<file path="src/rtl/icecream_order_gen.sv">
// Ice-cream order generator: accepts a recipe index, holds the recipe code
// on {Sa,Sw,I,P} for HOLD_CYCLES cycles, then pulses done and counts the order.
module icecream_order_gen #(
  parameter int unsigned HOLD_CYCLES = 4
) (
  input  logic       clk,
  input  logic       rst,
  input  logic       req_valid,
  output logic       req_ready,
  input  logic [2:0] req_idx,
  output logic       Sa,
  output logic       Sw,
  output logic       I,
  output logic       P,
  output logic       code_valid,
  output logic       done,
  output logic       err,
  output logic [7:0] serve_cnt
);

  localparam logic [1:0] ST_IDLE  = 2'd0;
  localparam logic [1:0] ST_DRIVE = 2'd1;
  localparam logic [1:0] ST_DONE  = 2'd2;
  localparam logic [7:0] HOLD_LOAD = 8'(HOLD_CYCLES - 1);

  // Returns {valid, code}; indices 5..7 come back with valid clear.
  function automatic logic [4:0] recipe_lookup(input logic [2:0] idx);
    logic [4:0] r;
    case (idx)
      3'd0:    r = {1'b1, 4'b1100};
      3'd1:    r = {1'b1, 4'b0101};
      3'd2:    r = {1'b1, 4'b0011};
      3'd3:    r = {1'b1, 4'b0110};
      3'd4:    r = {1'b1, 4'b1010};
      default: r = 5'b0_0000;
    endcase
    return r;
  endfunction

  logic [1:0] state_q, state_d;
  logic [7:0] hold_q, hold_d;
  logic [3:0] code_q, code_d;
  logic       ready_q, ready_d;
  logic       cv_q, cv_d;
  logic       done_q, done_d;
  logic       err_q, err_d;
  logic [7:0] serve_q, serve_d;
  logic [4:0] lookup_s;
  logic       handshake_s;

  // Next-state and next-output computation; outputs follow the next state.
  always_comb begin
    lookup_s    = recipe_lookup(req_idx);
    handshake_s = req_valid & ready_q;
    state_d     = state_q;
    hold_d      = hold_q;
    code_d      = code_q;
    err_d       = 1'b0;
    done_d      = 1'b0;
    serve_d     = serve_q;
    case (state_q)
      ST_IDLE: begin
        if (handshake_s) begin
          if (lookup_s[4]) begin
            code_d  = lookup_s[3:0];
            hold_d  = HOLD_LOAD;
            state_d = ST_DRIVE;
          end else begin
            err_d = 1'b1;
          end
        end else begin
          state_d = ST_IDLE;
        end
      end
      ST_DRIVE: begin
        if (hold_q == 8'd0) begin
          state_d = ST_DONE;
          code_d  = 4'b0000;
          done_d  = 1'b1;
          serve_d = (serve_q == 8'hFF) ? serve_q : serve_q + 8'd1;
        end else begin
          hold_d = hold_q - 8'd1;
        end
      end
      ST_DONE: begin
        state_d = ST_IDLE;
      end
      default: begin
        state_d = ST_IDLE;
        code_d  = 4'b0000;
        hold_d  = 8'd0;
      end
    endcase
    ready_d = (state_d == ST_IDLE);
    cv_d    = (state_d == ST_DRIVE);
  end

  // State and output registers; reset wins over any order in flight.
  always_ff @(posedge clk) begin
    if (rst) begin
      state_q <= ST_IDLE;
      hold_q  <= 8'd0;
      code_q  <= 4'b0000;
      ready_q <= 1'b1;
      cv_q    <= 1'b0;
      done_q  <= 1'b0;
      err_q   <= 1'b0;
      serve_q <= 8'd0;
    end else begin
      state_q <= state_d;
      hold_q  <= hold_d;
      code_q  <= code_d;
      ready_q <= ready_d;
      cv_q    <= cv_d;
      done_q  <= done_d;
      err_q   <= err_d;
      serve_q <= serve_d;
    end
  end

  assign req_ready       = ready_q;
  assign code_valid      = cv_q;
  assign {Sa, Sw, I, P}  = code_q;
  assign done            = done_q;
  assign err             = err_q;
  assign serve_cnt       = serve_q;

endmodule
</file>
<file path="config.mk">
export PLATFORM = asap7
export DESIGN_NAME = icecream_order_gen
export DESIGN_NICKNAME = d
export VERILOG_FILES = /design/src/rtl/icecream_order_gen.sv
export SDC_FILE = /design/constraint.sdc
export NUM_CORES = 1
export LEC_CHECK = 0
export ABC_AREA = 1
export BUFFER_PORTS_ARGS = -buffer_cell BUFx2_ASAP7_75t_R
export CAP_MARGIN = 25
export CORE_UTILIZATION = 60
export CORNER = BC
export CTS_BUF_LIST = BUFx8_ASAP7_75t_R
export CTS_CLUSTER_DIAMETER = 5
export DETAILED_ROUTE_END_ITERATION = 12
export PLACE_DENSITY = 0.9
export SLEW_MARGIN = 30
export SYNTH_ARGS = -nofsm -noshare
export SYNTH_HDL_FRONTEND = slang
export SYNTH_SLANG_ARGS = --single-unit
</file>
<file path="constraint.sdc">
# times in ps, capacitances in fF
create_clock -name clk -period 205 [get_ports clk]
set_input_delay 10.25 -clock clk [delete_from_list [all_inputs] [get_ports clk]]
set_output_delay 10.25 -clock clk [all_outputs]
set_load 3 [all_outputs]
</file>
==> results of run 1 <==
[state kept, by name, indices dropped and copies added (netlist names)]
register / flops
serve_cnt: 8
err: 1
req_ready: 1
done: 1
state_q: 2
code_q: 4
hold_q: 8
[per-stage QoR]
step                area (µm²)  worst slack (ps)
floorplan                 23.1              19.3
global placement          26.3              22.7
detailed placement        26.3              17.0
CTS                       26.9              20.3
global route              26.9              12.4
finish                    26.9              18.3
[layout by cell type, fill, tap and decap left out, drive strengths merged]
cell	n
AND5	2
OAI21	20
NAND3	4
DFFHQN	25
AND2	6
NAND2	30
XNOR2	1
OA21	2
XOR2	6
NOR2	31
BUF	31
AOI211	1
INV	34
AOI21	18
AND3	3
AO21	7
[cell usage after synthesis (all sizes together)]
| cell | count | area (µm²) |
|---|---|---|
| XOR2 | 6 | 0.962 |
| AND3 | 3 | 0.262 |
| AND2 | 6 | 0.525 |
| AOI21 | 18 | 2.10 |
| DFFHQN | 25 | 7.29 |
| AND5 | 2 | 0.233 |
| AOI211 | 1 | 0.175 |
| OA21 | 2 | 0.204 |
| BUF | 2 | 0.146 |
| OAI21 | 20 | 2.33 |
| NAND2 | 30 | 2.74 |
| INV | 33 | 1.56 |
| NOR2 | 31 | 3.00 |
| AO21 | 7 | 0.612 |
| XNOR2 | 1 | 0.160 |
| NAND3 | 4 | 0.773 |
[per-layer routing]
layer  GRT usage (%)  wire length, µm  up-vias
M5              2.45               14        0
M7                 0                0        -
M2              15.6              141      852
M6                 0                0        0
M1                 -                -      658
M3              16.6              205       65
M4              1.78               25       16
[critical path, cell delays in order, from the launching register on]
cell and delay [ps]:
DFFHQNx1 47, NAND2x1 23, NOR2x1 24, AOI21x1 24, INVx1 14, NAND2x1 21, NAND2x1 11, AOI21x1 9
[power groups by stage]
| stage | Combinational, mW | Sequential, mW | Clock (mW) |
|---|---|---|---|
| after CTS | 0.238 | 0.230 | 0.126 |
| after global placement | 0.231 | 0.235 | 0 |
| final | 0.237 | 0.230 | 0.126 |
| after floorplan | 0.202 | 0.235 | 0 |
| after detailed placement | 0.236 | 0.236 | 0 |
| after global routing | 0.247 | 0.231 | 0.131 |
[cell families (layout without fill, tap and decap cells)]
group	after synthesis	after routing	synth area share [%]
buffers and inverters	35	65	7.39
AOI/OAI and AO/OA	48	48	23.5
and+or+nand+nor	76	76	32.7
xor gates and xnor gates	7	7	4.86
DFF	25	25	31.6
[worst paths after layout]
| kind | from | endpoint | slack, ps | depth (start not counted) |
|---|---|---|---|---|
| setup / recovery | hold_q[4]$_SDFFE_PP0P_ | code_q[1]$_SDFFE_PP0P_ | 18 | 7 |
| hold / removal | req_idx[1] | code_q[2]$_SDFFE_PP0P_ | 0.8 | 4 |
| setup reg to reg | hold_q[4]$_SDFFE_PP0P_ | code_q[1]$_SDFFE_PP0P_ | 18 | 7 |
| hold reg to reg | code_q[0]$_SDFFE_PP0P_ | code_q[0]$_SDFFE_PP0P_ | 48 | 3 |
[final cells by class]
| class | count | share of cell area (%) |
|---|---|---|
| multi-input combinational | 131 | 52.3 |
| sequential | 25 | 27.1 |
| timing repair buffer | 28 | 7.91 |
| inverter | 33 | 5.80 |
| tap | 44 | 4.77 |
| clock buffer | 3 | 1.95 |
| clock inverter | 1 | 0.163 |
[repair_timing]
item,4_1_cts,5_1_grt
hold buffers,1,0
endpoints found under the hold margin,10,0
endpoints found under the setup margin,0,0
==> impl_metrics.env, run 1 <==
export IMPL_start_util_pct=63.1
export IMPL_fin_crit_ps=187
export IMPL_cts_root_buf="BUFx8"
export IMPL_layout_cells_non_filler=265
export IMPL_fp_dieH_um=8.20
export IMPL_num_rows=22
export IMPL_seq_area_um2=7.29
export IMPL_wl_per_cell_um=1.46
export IMPL_cap_violations=0
export IMPL_gp_congestion=0.480
export IMPL_p_leak_nw=16.1
export IMPL_grt_pass1_vias=1610
export IMPL_endpoint_kind="register"
export IMPL_outcome="finished, final reports clean"
export IMPL_viasPerCell=6.00
export IMPL_multi_input_area_um2=14.1
export IMPL_power_uw=593
export IMPL_track_usage_pct=7.53
export IMPL_clock_path_buffers=2
export IMPL_synth_nets=197
export IMPL_seqPwrFrac_pct=38.8
export IMPL_syn_to_final_growth_pct=16.6
export IMPL_coreArea_um2=36.6
export IMPL_insertion_delay_ps=35
export IMPL_synth_seq_cells=25
export IMPL_dp_hpwl_um=314
export IMPL_max_freq_mhz=5360
export IMPL_grt_pass1_wl_um=670
export IMPL_routed_wirelength_um=387
export IMPL_relSlewSlack_pct=83.2
export IMPL_rsz0062_at_grt="no"
export IMPL_maxSlewViolCount=0
export IMPL_netlist_instances=191
export IMPL_cts_tree="done"
export IMPL_synth_warnings=1
export IMPL_synthDistinctLibCells=20
export IMPL_first_iter_violations=17
export IMPL_hp_class="in2reg"
export IMPL_worstMarginPinSlew_ps=53.8
export IMPL_dr_pass1_iters=4
export IMPL_arrival_ps=210
export IMPL_clock_sinks=25
export IMPL_power_density_mw_per_mm2=22000
export IMPL_ctsResizeCount=0
export IMPL_final_layout_size_suffix_gt1_share_pct=25.3
export IMPL_overflow=0
export IMPL_dieArea_um2=67.3
export IMPL_drc=0
export IMPL_nNetsFinal=228
export IMPL_vias=1591
export IMPL_skew_ps=1.95
export IMPL_postSynthAreaPerCell_um2=0.121
export IMPL_hold_worst_slack_ps=0.793
export IMPL_criticalPathCategory="reg2reg"
export IMPL_numCtsBuffers=3
export IMPL_fillers=186
export IMPL_syn_area_um2=23.1
export IMPL_cts_max_level=1
export IMPL_hold_viol_final=0
export IMPL_port_buffers=21
export IMPL_peakVddDrop_mv=8.22
export IMPL_p_int_uw=363
export IMPL_period_share_pct=91.1
export IMPL_worstPathMaxFanout=4
export IMPL_p_clk_share_pct=21.2
export IMPL_grt_max_degree=14
export IMPL_required_ps=228
export IMPL_tns_ps=0
export IMPL_clk_pin_slew_ps=14
export IMPL_fin_util_pct=73.6
export IMPL_swShare_pct=38.7
export IMPL_ys_seq_area_share_pct=31.6
export IMPL_placed_cells=260
export IMPL_setup_viol=0
export IMPL_diodes=0
export IMPL_chipWidth_um=8.20
export IMPL_switching_power_uw=230
export IMPL_cts_setup_buffers=0
export IMPL_cp_start_kind="register"
export IMPL_ios=22
export IMPL_ant_nets=0
export IMPL_comb_power_share_pct=40.0
Note: power is estimated with default switching activity, not from simulation.
==> inputs of run 2 (changes only) <==
--- a/config.mk
+++ b/config.mk
@@ -6,14 +6,15 @@
 export NUM_CORES = 1
 export LEC_CHECK = 0
 export ABC_AREA = 1
-export BUFFER_PORTS_ARGS = -buffer_cell BUFx2_ASAP7_75t_R
 export CAP_MARGIN = 25
-export CORE_UTILIZATION = 60
+export CORE_UTILIZATION = 64
 export CORNER = BC
 export CTS_BUF_LIST = BUFx8_ASAP7_75t_R
 export CTS_CLUSTER_DIAMETER = 5
 export DETAILED_ROUTE_END_ITERATION = 12
-export PLACE_DENSITY = 0.9
+export DONT_BUFFER_PORTS = 1
+export PLACE_DENSITY = 0.89
+export SKIP_CTS_REPAIR_TIMING = 1
 export SLEW_MARGIN = 30
 export SYNTH_ARGS = -nofsm -noshare
 export SYNTH_HDL_FRONTEND = slang
==> constraint.sdc (replaced) <==
# times in ps, capacitances in fF
create_clock -name clk -period 205 [get_ports clk]
set_input_delay 10.25 -clock clk [delete_from_list [all_inputs] [get_ports clk]]
set_output_delay 10.25 -clock clk [all_outputs]
set_load 1 [all_outputs]
==> run 2 against run 1 <==
  * Die area fell by 4.7%
  * Global-route usage fell by 0.33 points
  * Critical path depth is 1 higher
  * Register-to-register slack worse by 6 ps
  * Clock skew grew 0.27 ps
  * Sequential share of layout area grew 1.3 points
  * Final area decreased by 4.7%
  * Final cell count decreased by 6.8%
  * Utilization up 2.6 points
  * Power decreased by 2.6%
  * Critical path type unchanged
  * Combinational power down 7%
  * Fmax fell by 3.0%
==> impl_metrics.env, run 2 (same netlist as run 1, synthesis figures left out) <==
export IMPL_setup_ws_ps=12.6
export IMPL_seqPwrFrac_pct=39.8
export IMPL_first_iter_violations=5
export IMPL_maxSlewViolCount=0
export IMPL_power_uw=577
export IMPL_cts_root_buf="BUFx8"
export IMPL_hp_class="in2reg"
export IMPL_drc=0
export IMPL_fillers=170
export IMPL_cp_slowest_cell="DFFHQNx1"
export IMPL_final_area_um2=25.7
export IMPL_port_buffers=0
export IMPL_diodes=0
export IMPL_outcome="finished, final reports clean"
export IMPL_final_common_cell="INVx1"
export IMPL_swShare_pct=38.1
export IMPL_multi_input_area_um2=14.1
export IMPL_p_int_uw=357
export IMPL_clock_sinks=25
export IMPL_worstMarginPinSlew_ps=118
export IMPL_grt_pass1_wl_um=628
export IMPL_power_density_mw_per_mm2=22500
export IMPL_track_usage_pct=7.21
export IMPL_clock_path_buffers=2
export IMPL_cts_tree="done"
export IMPL_comb_power_share_pct=38.4
export IMPL_nNetsFinal=212
export IMPL_crit_chain="INVx5 -> NAND2x2 -> INVx5 -> NAND3x2 -> BUFx3 -> OAI21x1 -> AOI21x1 -> BUFx2"
export IMPL_coreArea_um2=33.7
export IMPL_criticalPathCategory="reg2reg"
export IMPL_period_share_pct=93.9
export IMPL_max_freq_mhz=5200
export IMPL_ios=22
export IMPL_switching_power_uw=220
export IMPL_overflow=0
export IMPL_viasPerCell=6.02
export IMPL_cap_violations=0
export IMPL_critPathMaxStageDelay_ps=56
export IMPL_m4_length_um=29
export IMPL_fin_crit_ps=192
export IMPL_required_ps=233
export IMPL_final_layout_size_suffix_gt1_share_pct=19.5
export IMPL_seq_area_um2=7.29
export IMPL_vias=1487
export IMPL_syn_to_final_growth_pct=11.2
export IMPL_dieArea_um2=64.1
export IMPL_fp_dieH_um=8.01
export IMPL_placed_area_um2=24.5
export IMPL_p_clk_share_pct=21.8
export IMPL_gp_congestion=0.490
export IMPL_cp_start_kind="register"
export IMPL_insertion_delay_ps=35
export IMPL_wl_per_cell_um=1.49
export IMPL_num_rows=21
export IMPL_hold_worst_slack_ps=1.19
export IMPL_setup_viol=0
export IMPL_endpoint_kind="register"
export IMPL_tns_ps=0
export IMPL_cp_common_cell="INVx5"
export IMPL_peakVddDrop_mv=6.53
export IMPL_arrival_ps=221
export IMPL_worstPathMaxFanout=8
export IMPL_ant_nets=0
export IMPL_hold_viol_final=0
export IMPL_dr_pass1_iters=2
export IMPL_dp_hpwl_um=290
export IMPL_chipWidth_um=8.01
export IMPL_routed_wirelength_um=368
export IMPL_relSlewSlack_pct=63.1
export IMPL_grt_pass1_vias=1456
export IMPL_final_cell_mix="INVx1 (32), NAND2x1 (28), NOR2x1 (26), DFFHQNx1 (25), OAI21x1 (20)"
export IMPL_cts_max_level=1
export IMPL_start_util_pct=68.5
export IMPL_p_leak_nw=15.1
export IMPL_grt_max_degree=16
export IMPL_clk_pin_slew_ps=13
export IMPL_wl_m3_um=192
export IMPL_numCtsBuffers=3
export IMPL_skew_ps=2.22
export IMPL_rsz0062_at_grt="no"
export IMPL_dp_slack_ps=16.2
export IMPL_wl_m2_um=139
[run 2: cell count changes in the layout (fill, tap and decap cells not counted)]
cell	previous run	this run
BUFx2	22	8
BUFx3	6	4
[run 2: layout make-up]
class                      instances  area share (%)
inverter                          33            6.08
timing repair buffer              12            3.64
tap                               42            4.77
multi-input combinational        131            54.9
clock buffer                       3            2.05
sequential                        25            28.4
clock inverter                     1           0.170
[run 2: worst paths after layout]
kind | startpoint | slack (ps) | to | cells past startpoint
worst min register to register | code_q[0]$_SDFFE_PP0P_ | 50 | code_q[0]$_SDFFE_PP0P_ | 3
worst max-delay path | state_q[0]$_SDFF_PP0_ | 13 | serve_cnt[6]$_SDFFE_PP0P_ | 8
worst max register to register | state_q[0]$_SDFF_PP0_ | 13 | serve_cnt[6]$_SDFFE_PP0P_ | 8
worst min-delay path | req_idx[1] | 1 | code_q[3]$_SDFFE_PP0P_ | 4
[run 2: layer usage]
metal / vias up / global-route usage (%) / share of wire [%]
M5: 0 / 1.51 / 1.9
M4: 12 / 2.51 / 7.9
M7: - / 0 / 0
M6: 0 / 0 / 0
M3: 69 / 16.1 / 52
M1: 626 / - / -
M2: 780 / 14.6 / 38
[run 2: worst max-delay path, delay by kind of cell, from the launching register on]
kind                   cells  cell delay, ps
and+or+nand+nor            2              44
AOI/OAI and AO/OA          2              19
buffers and inverters      4              62
DFF                        1              56
[run 2: power by group through the flow]
| stage | clock [mW] | combinational (mW) | sequential (mW) |
|---|---|---|---|
| after floorplan | 0 | 0.196 | 0.235 |
| after global placement | 0 | 0.212 | 0.235 |
| after detailed placement | 0 | 0.215 | 0.236 |
| after CTS | 0.126 | 0.216 | 0.230 |
| after global routing | 0.131 | 0.231 | 0.231 |
| final | 0.126 | 0.221 | 0.230 |
[run 2: stage by stage]
step	instances	utilization (%)
global route	247	76.2
CTS	239	74.5
finish	247	76.2
global placement	235	72.8
floorplan	191	-
detailed placement	235	72.8
==> inputs of run 3 (changes only) <==
--- a/config.mk
+++ b/config.mk
@@ -13,7 +13,7 @@
 export CTS_CLUSTER_DIAMETER = 5
 export DETAILED_ROUTE_END_ITERATION = 12
 export DONT_BUFFER_PORTS = 1
-export PLACE_DENSITY = 0.89
+export PLACE_DENSITY_LB_ADDON = 0.05
 export SKIP_CTS_REPAIR_TIMING = 1
 export SLEW_MARGIN = 30
 export SYNTH_ARGS = -nofsm -noshare
==> constraint.sdc (replaced) <==
# times in ps, capacitances in fF
create_clock -name clk -period 200 [get_ports clk]
set_input_delay 10 -clock clk [delete_from_list [all_inputs] [get_ports clk]]
set_output_delay 10 -clock clk [all_outputs]
set_load 1 [all_outputs]
==> run 3 against run 2 <==
  * The flow now finishes with violations (negative hold slack)
  * Sequential share of layout area is 0.37 points lower
  * Clock power is 3% higher
  * Critical path depth is 1 lower
  * Power is 3.8% higher
  * Fmax is 5.4% higher
  * First-iteration DRC count is 100% higher
  * Utilization is 1.0 points higher
  * Via count is 3.4% higher
  * Critical endpoint is now hold_q[0]$_SDFFE_PP0P_
  * Largest power group is now combinational logic
==> impl_metrics.env, run 3 (same netlist as run 1, synthesis figures left out) <==
export IMPL_hold_path_depth=4
export IMPL_path_delay_family="simple AND/OR/NAND/NOR gates"
export IMPL_power_density_mw_per_mm2=23100
export IMPL_num_rows=21
export IMPL_overflow=0
export IMPL_arrival_ps=210
export IMPL_fin_crit_ps=183
export IMPL_numCtsBuffers=3
export IMPL_fp_dieH_um=8.01
export IMPL_hold_worst_slack_ps=-0.920
export IMPL_setup_viol=0
export IMPL_failed_checks="negative hold slack"
export IMPL_track_usage_pct=7.39
export IMPL_insertion_delay_ps=35
export IMPL_cts_tree="done"
export IMPL_drc=0
export IMPL_cap_violations=0
export IMPL_criticalPathCategory="reg2reg"
export IMPL_wl_per_cell_um=1.53
export IMPL_worstPathMaxFanout=5
export IMPL_final_common_cell="INVx1"
export IMPL_cp_common_cell="NOR2x1"
export IMPL_wl_m3_um=198
export IMPL_dp_hpwl_um=288
export IMPL_worstMarginPinSlew_ps=120
export IMPL_tns_ps=0
export IMPL_outcome="finished, violations left"
export IMPL_max_freq_mhz=5480
export IMPL_ant_nets=0
export IMPL_nNetsFinal=216
export IMPL_port_buffers=0
export IMPL_final_cell_mix="INVx1 (32), NAND2x1 (28), NOR2x1 (26), DFFHQNx1 (25), OAI21x1 (20)"
export IMPL_crit_chain="NAND2x1 -> NOR2x2 -> NAND2x1 -> NOR2x1 -> NOR2x1 -> NOR2x1 -> NOR2x1"
export IMPL_skew_ps=2.36
export IMPL_cts_max_level=1
export IMPL_layout_cells_non_filler=251
export IMPL_hp_class="in2reg"
export IMPL_syn_to_final_growth_pct=12.6
export IMPL_dr_pass1_iters=2
export IMPL_endpoint_kind="register"
export IMPL_required_ps=228
export IMPL_p_leak_nw=15.5
export IMPL_reg2regPathDepth=7
export IMPL_fillers=175
export IMPL_m4_length_um=24
export IMPL_routed_wirelength_um=383
export IMPL_gp_congestion=0.500
export IMPL_path_buf_inv=0
export IMPL_fin_util_pct=77.2
export IMPL_clk_pin_slew_ps=14
export IMPL_ios=22
export IMPL_rsz0062_at_grt="no"
export IMPL_period_share_pct=91.3
export IMPL_clock_sinks=25
export IMPL_final_layout_size_suffix_gt1_share_pct=21.1
export IMPL_grt_pass1_vias=1522
export IMPL_relSlewSlack_pct=62.5
export IMPL_critPathMaxStageDelay_ps=43
export IMPL_wl_m2_um=148
export IMPL_cts_root_buf="BUFx8"
export IMPL_hold_viol_final=1
export IMPL_diodes=0
export IMPL_peakVddDrop_mv=7.87
export IMPL_vias=1537
export IMPL_coreArea_um2=33.7
export IMPL_grt_max_degree=16
export IMPL_chipWidth_um=8.01
export IMPL_start_util_pct=68.5
export IMPL_first_iter_violations=10
export IMPL_path_depth=7
export IMPL_dieArea_um2=64.1
export IMPL_cp_slowest_cell="DFFHQNx1"
export IMPL_viasPerCell=6.12
export IMPL_maxSlewViolCount=0
export IMPL_clock_path_buffers=2
export IMPL_grt_pass1_wl_um=630
export IMPL_cp_start_kind="register"
export IMPL_placed_cells=238
-- run 3: cell count changes in the layout (fill, tap and decap cells not counted) --
cell   delta
BUFx3     +3
BUFx2     +1
-- run 3: path summary, 6_finish.rpt --
path                          startpoint                endpoint  slack, ps
hold / removal                req_idx[1]  code_q[3]$_SDFFE_PP0P_       -0.9
setup reg to reg  hold_q[0]$_SDFFE_PP0P_  hold_q[0]$_SDFFE_PP0P_         17
hold reg to reg   code_q[2]$_SDFFE_PP0P_  code_q[2]$_SDFFE_PP0P_         51
setup / recovery  hold_q[0]$_SDFFE_PP0P_  hold_q[0]$_SDFFE_PP0P_         17
-- run 3: worst min-delay path, cell delays in order --
cell and delay [ps]:
INVx1 6, AND3x1 14, OAI21x1 8, NOR2x1 7
-- run 3: power by group --
group	switching (mW)	internal [mW]	total, mW
Clock	0.0607	0.0696	0.130
Combinational	0.153	0.0829	0.236
Sequential	0.0142	0.219	0.233
Total	0.228	0.372	0.599
-- run 3: area by class of cell --
type	count	area, µm²	share of cell area (%)
Multi-Input combinational cell	131	14.1	54.2
Timing Repair Buffer	16	1.27	4.88
Tap cell	42	1.22	4.71
Clock inverter	1	0.0437	0.168
Clock buffer	3	0.525	2.02
Inverter	33	1.56	6.00
Sequential cell	25	7.29	28.0
-- run 3: metal layers --
metal / share of wire, % / GRT usage (%) / up-vias
M1: - / - / 634
M2: 39 / 15.3 / 828
M3: 52 / 15.9 / 61
M4: 6.3 / 2.01 / 14
M5: 3.1 / 2.50 / 0
M6: 0 / 0 / 0
M7: 0 / 0 / -
-- run 3: metrics by stage --
stage               area (µm²)  power [mW]  setup slack, ps
floorplan                 23.1       0.442             17.3
global placement          24.8       0.464             19.2
detailed placement        24.8       0.467             16.3
CTS                       25.3       0.593             19.2
global route              26.0       0.616             9.91
finish                    26.0       0.599             17.4
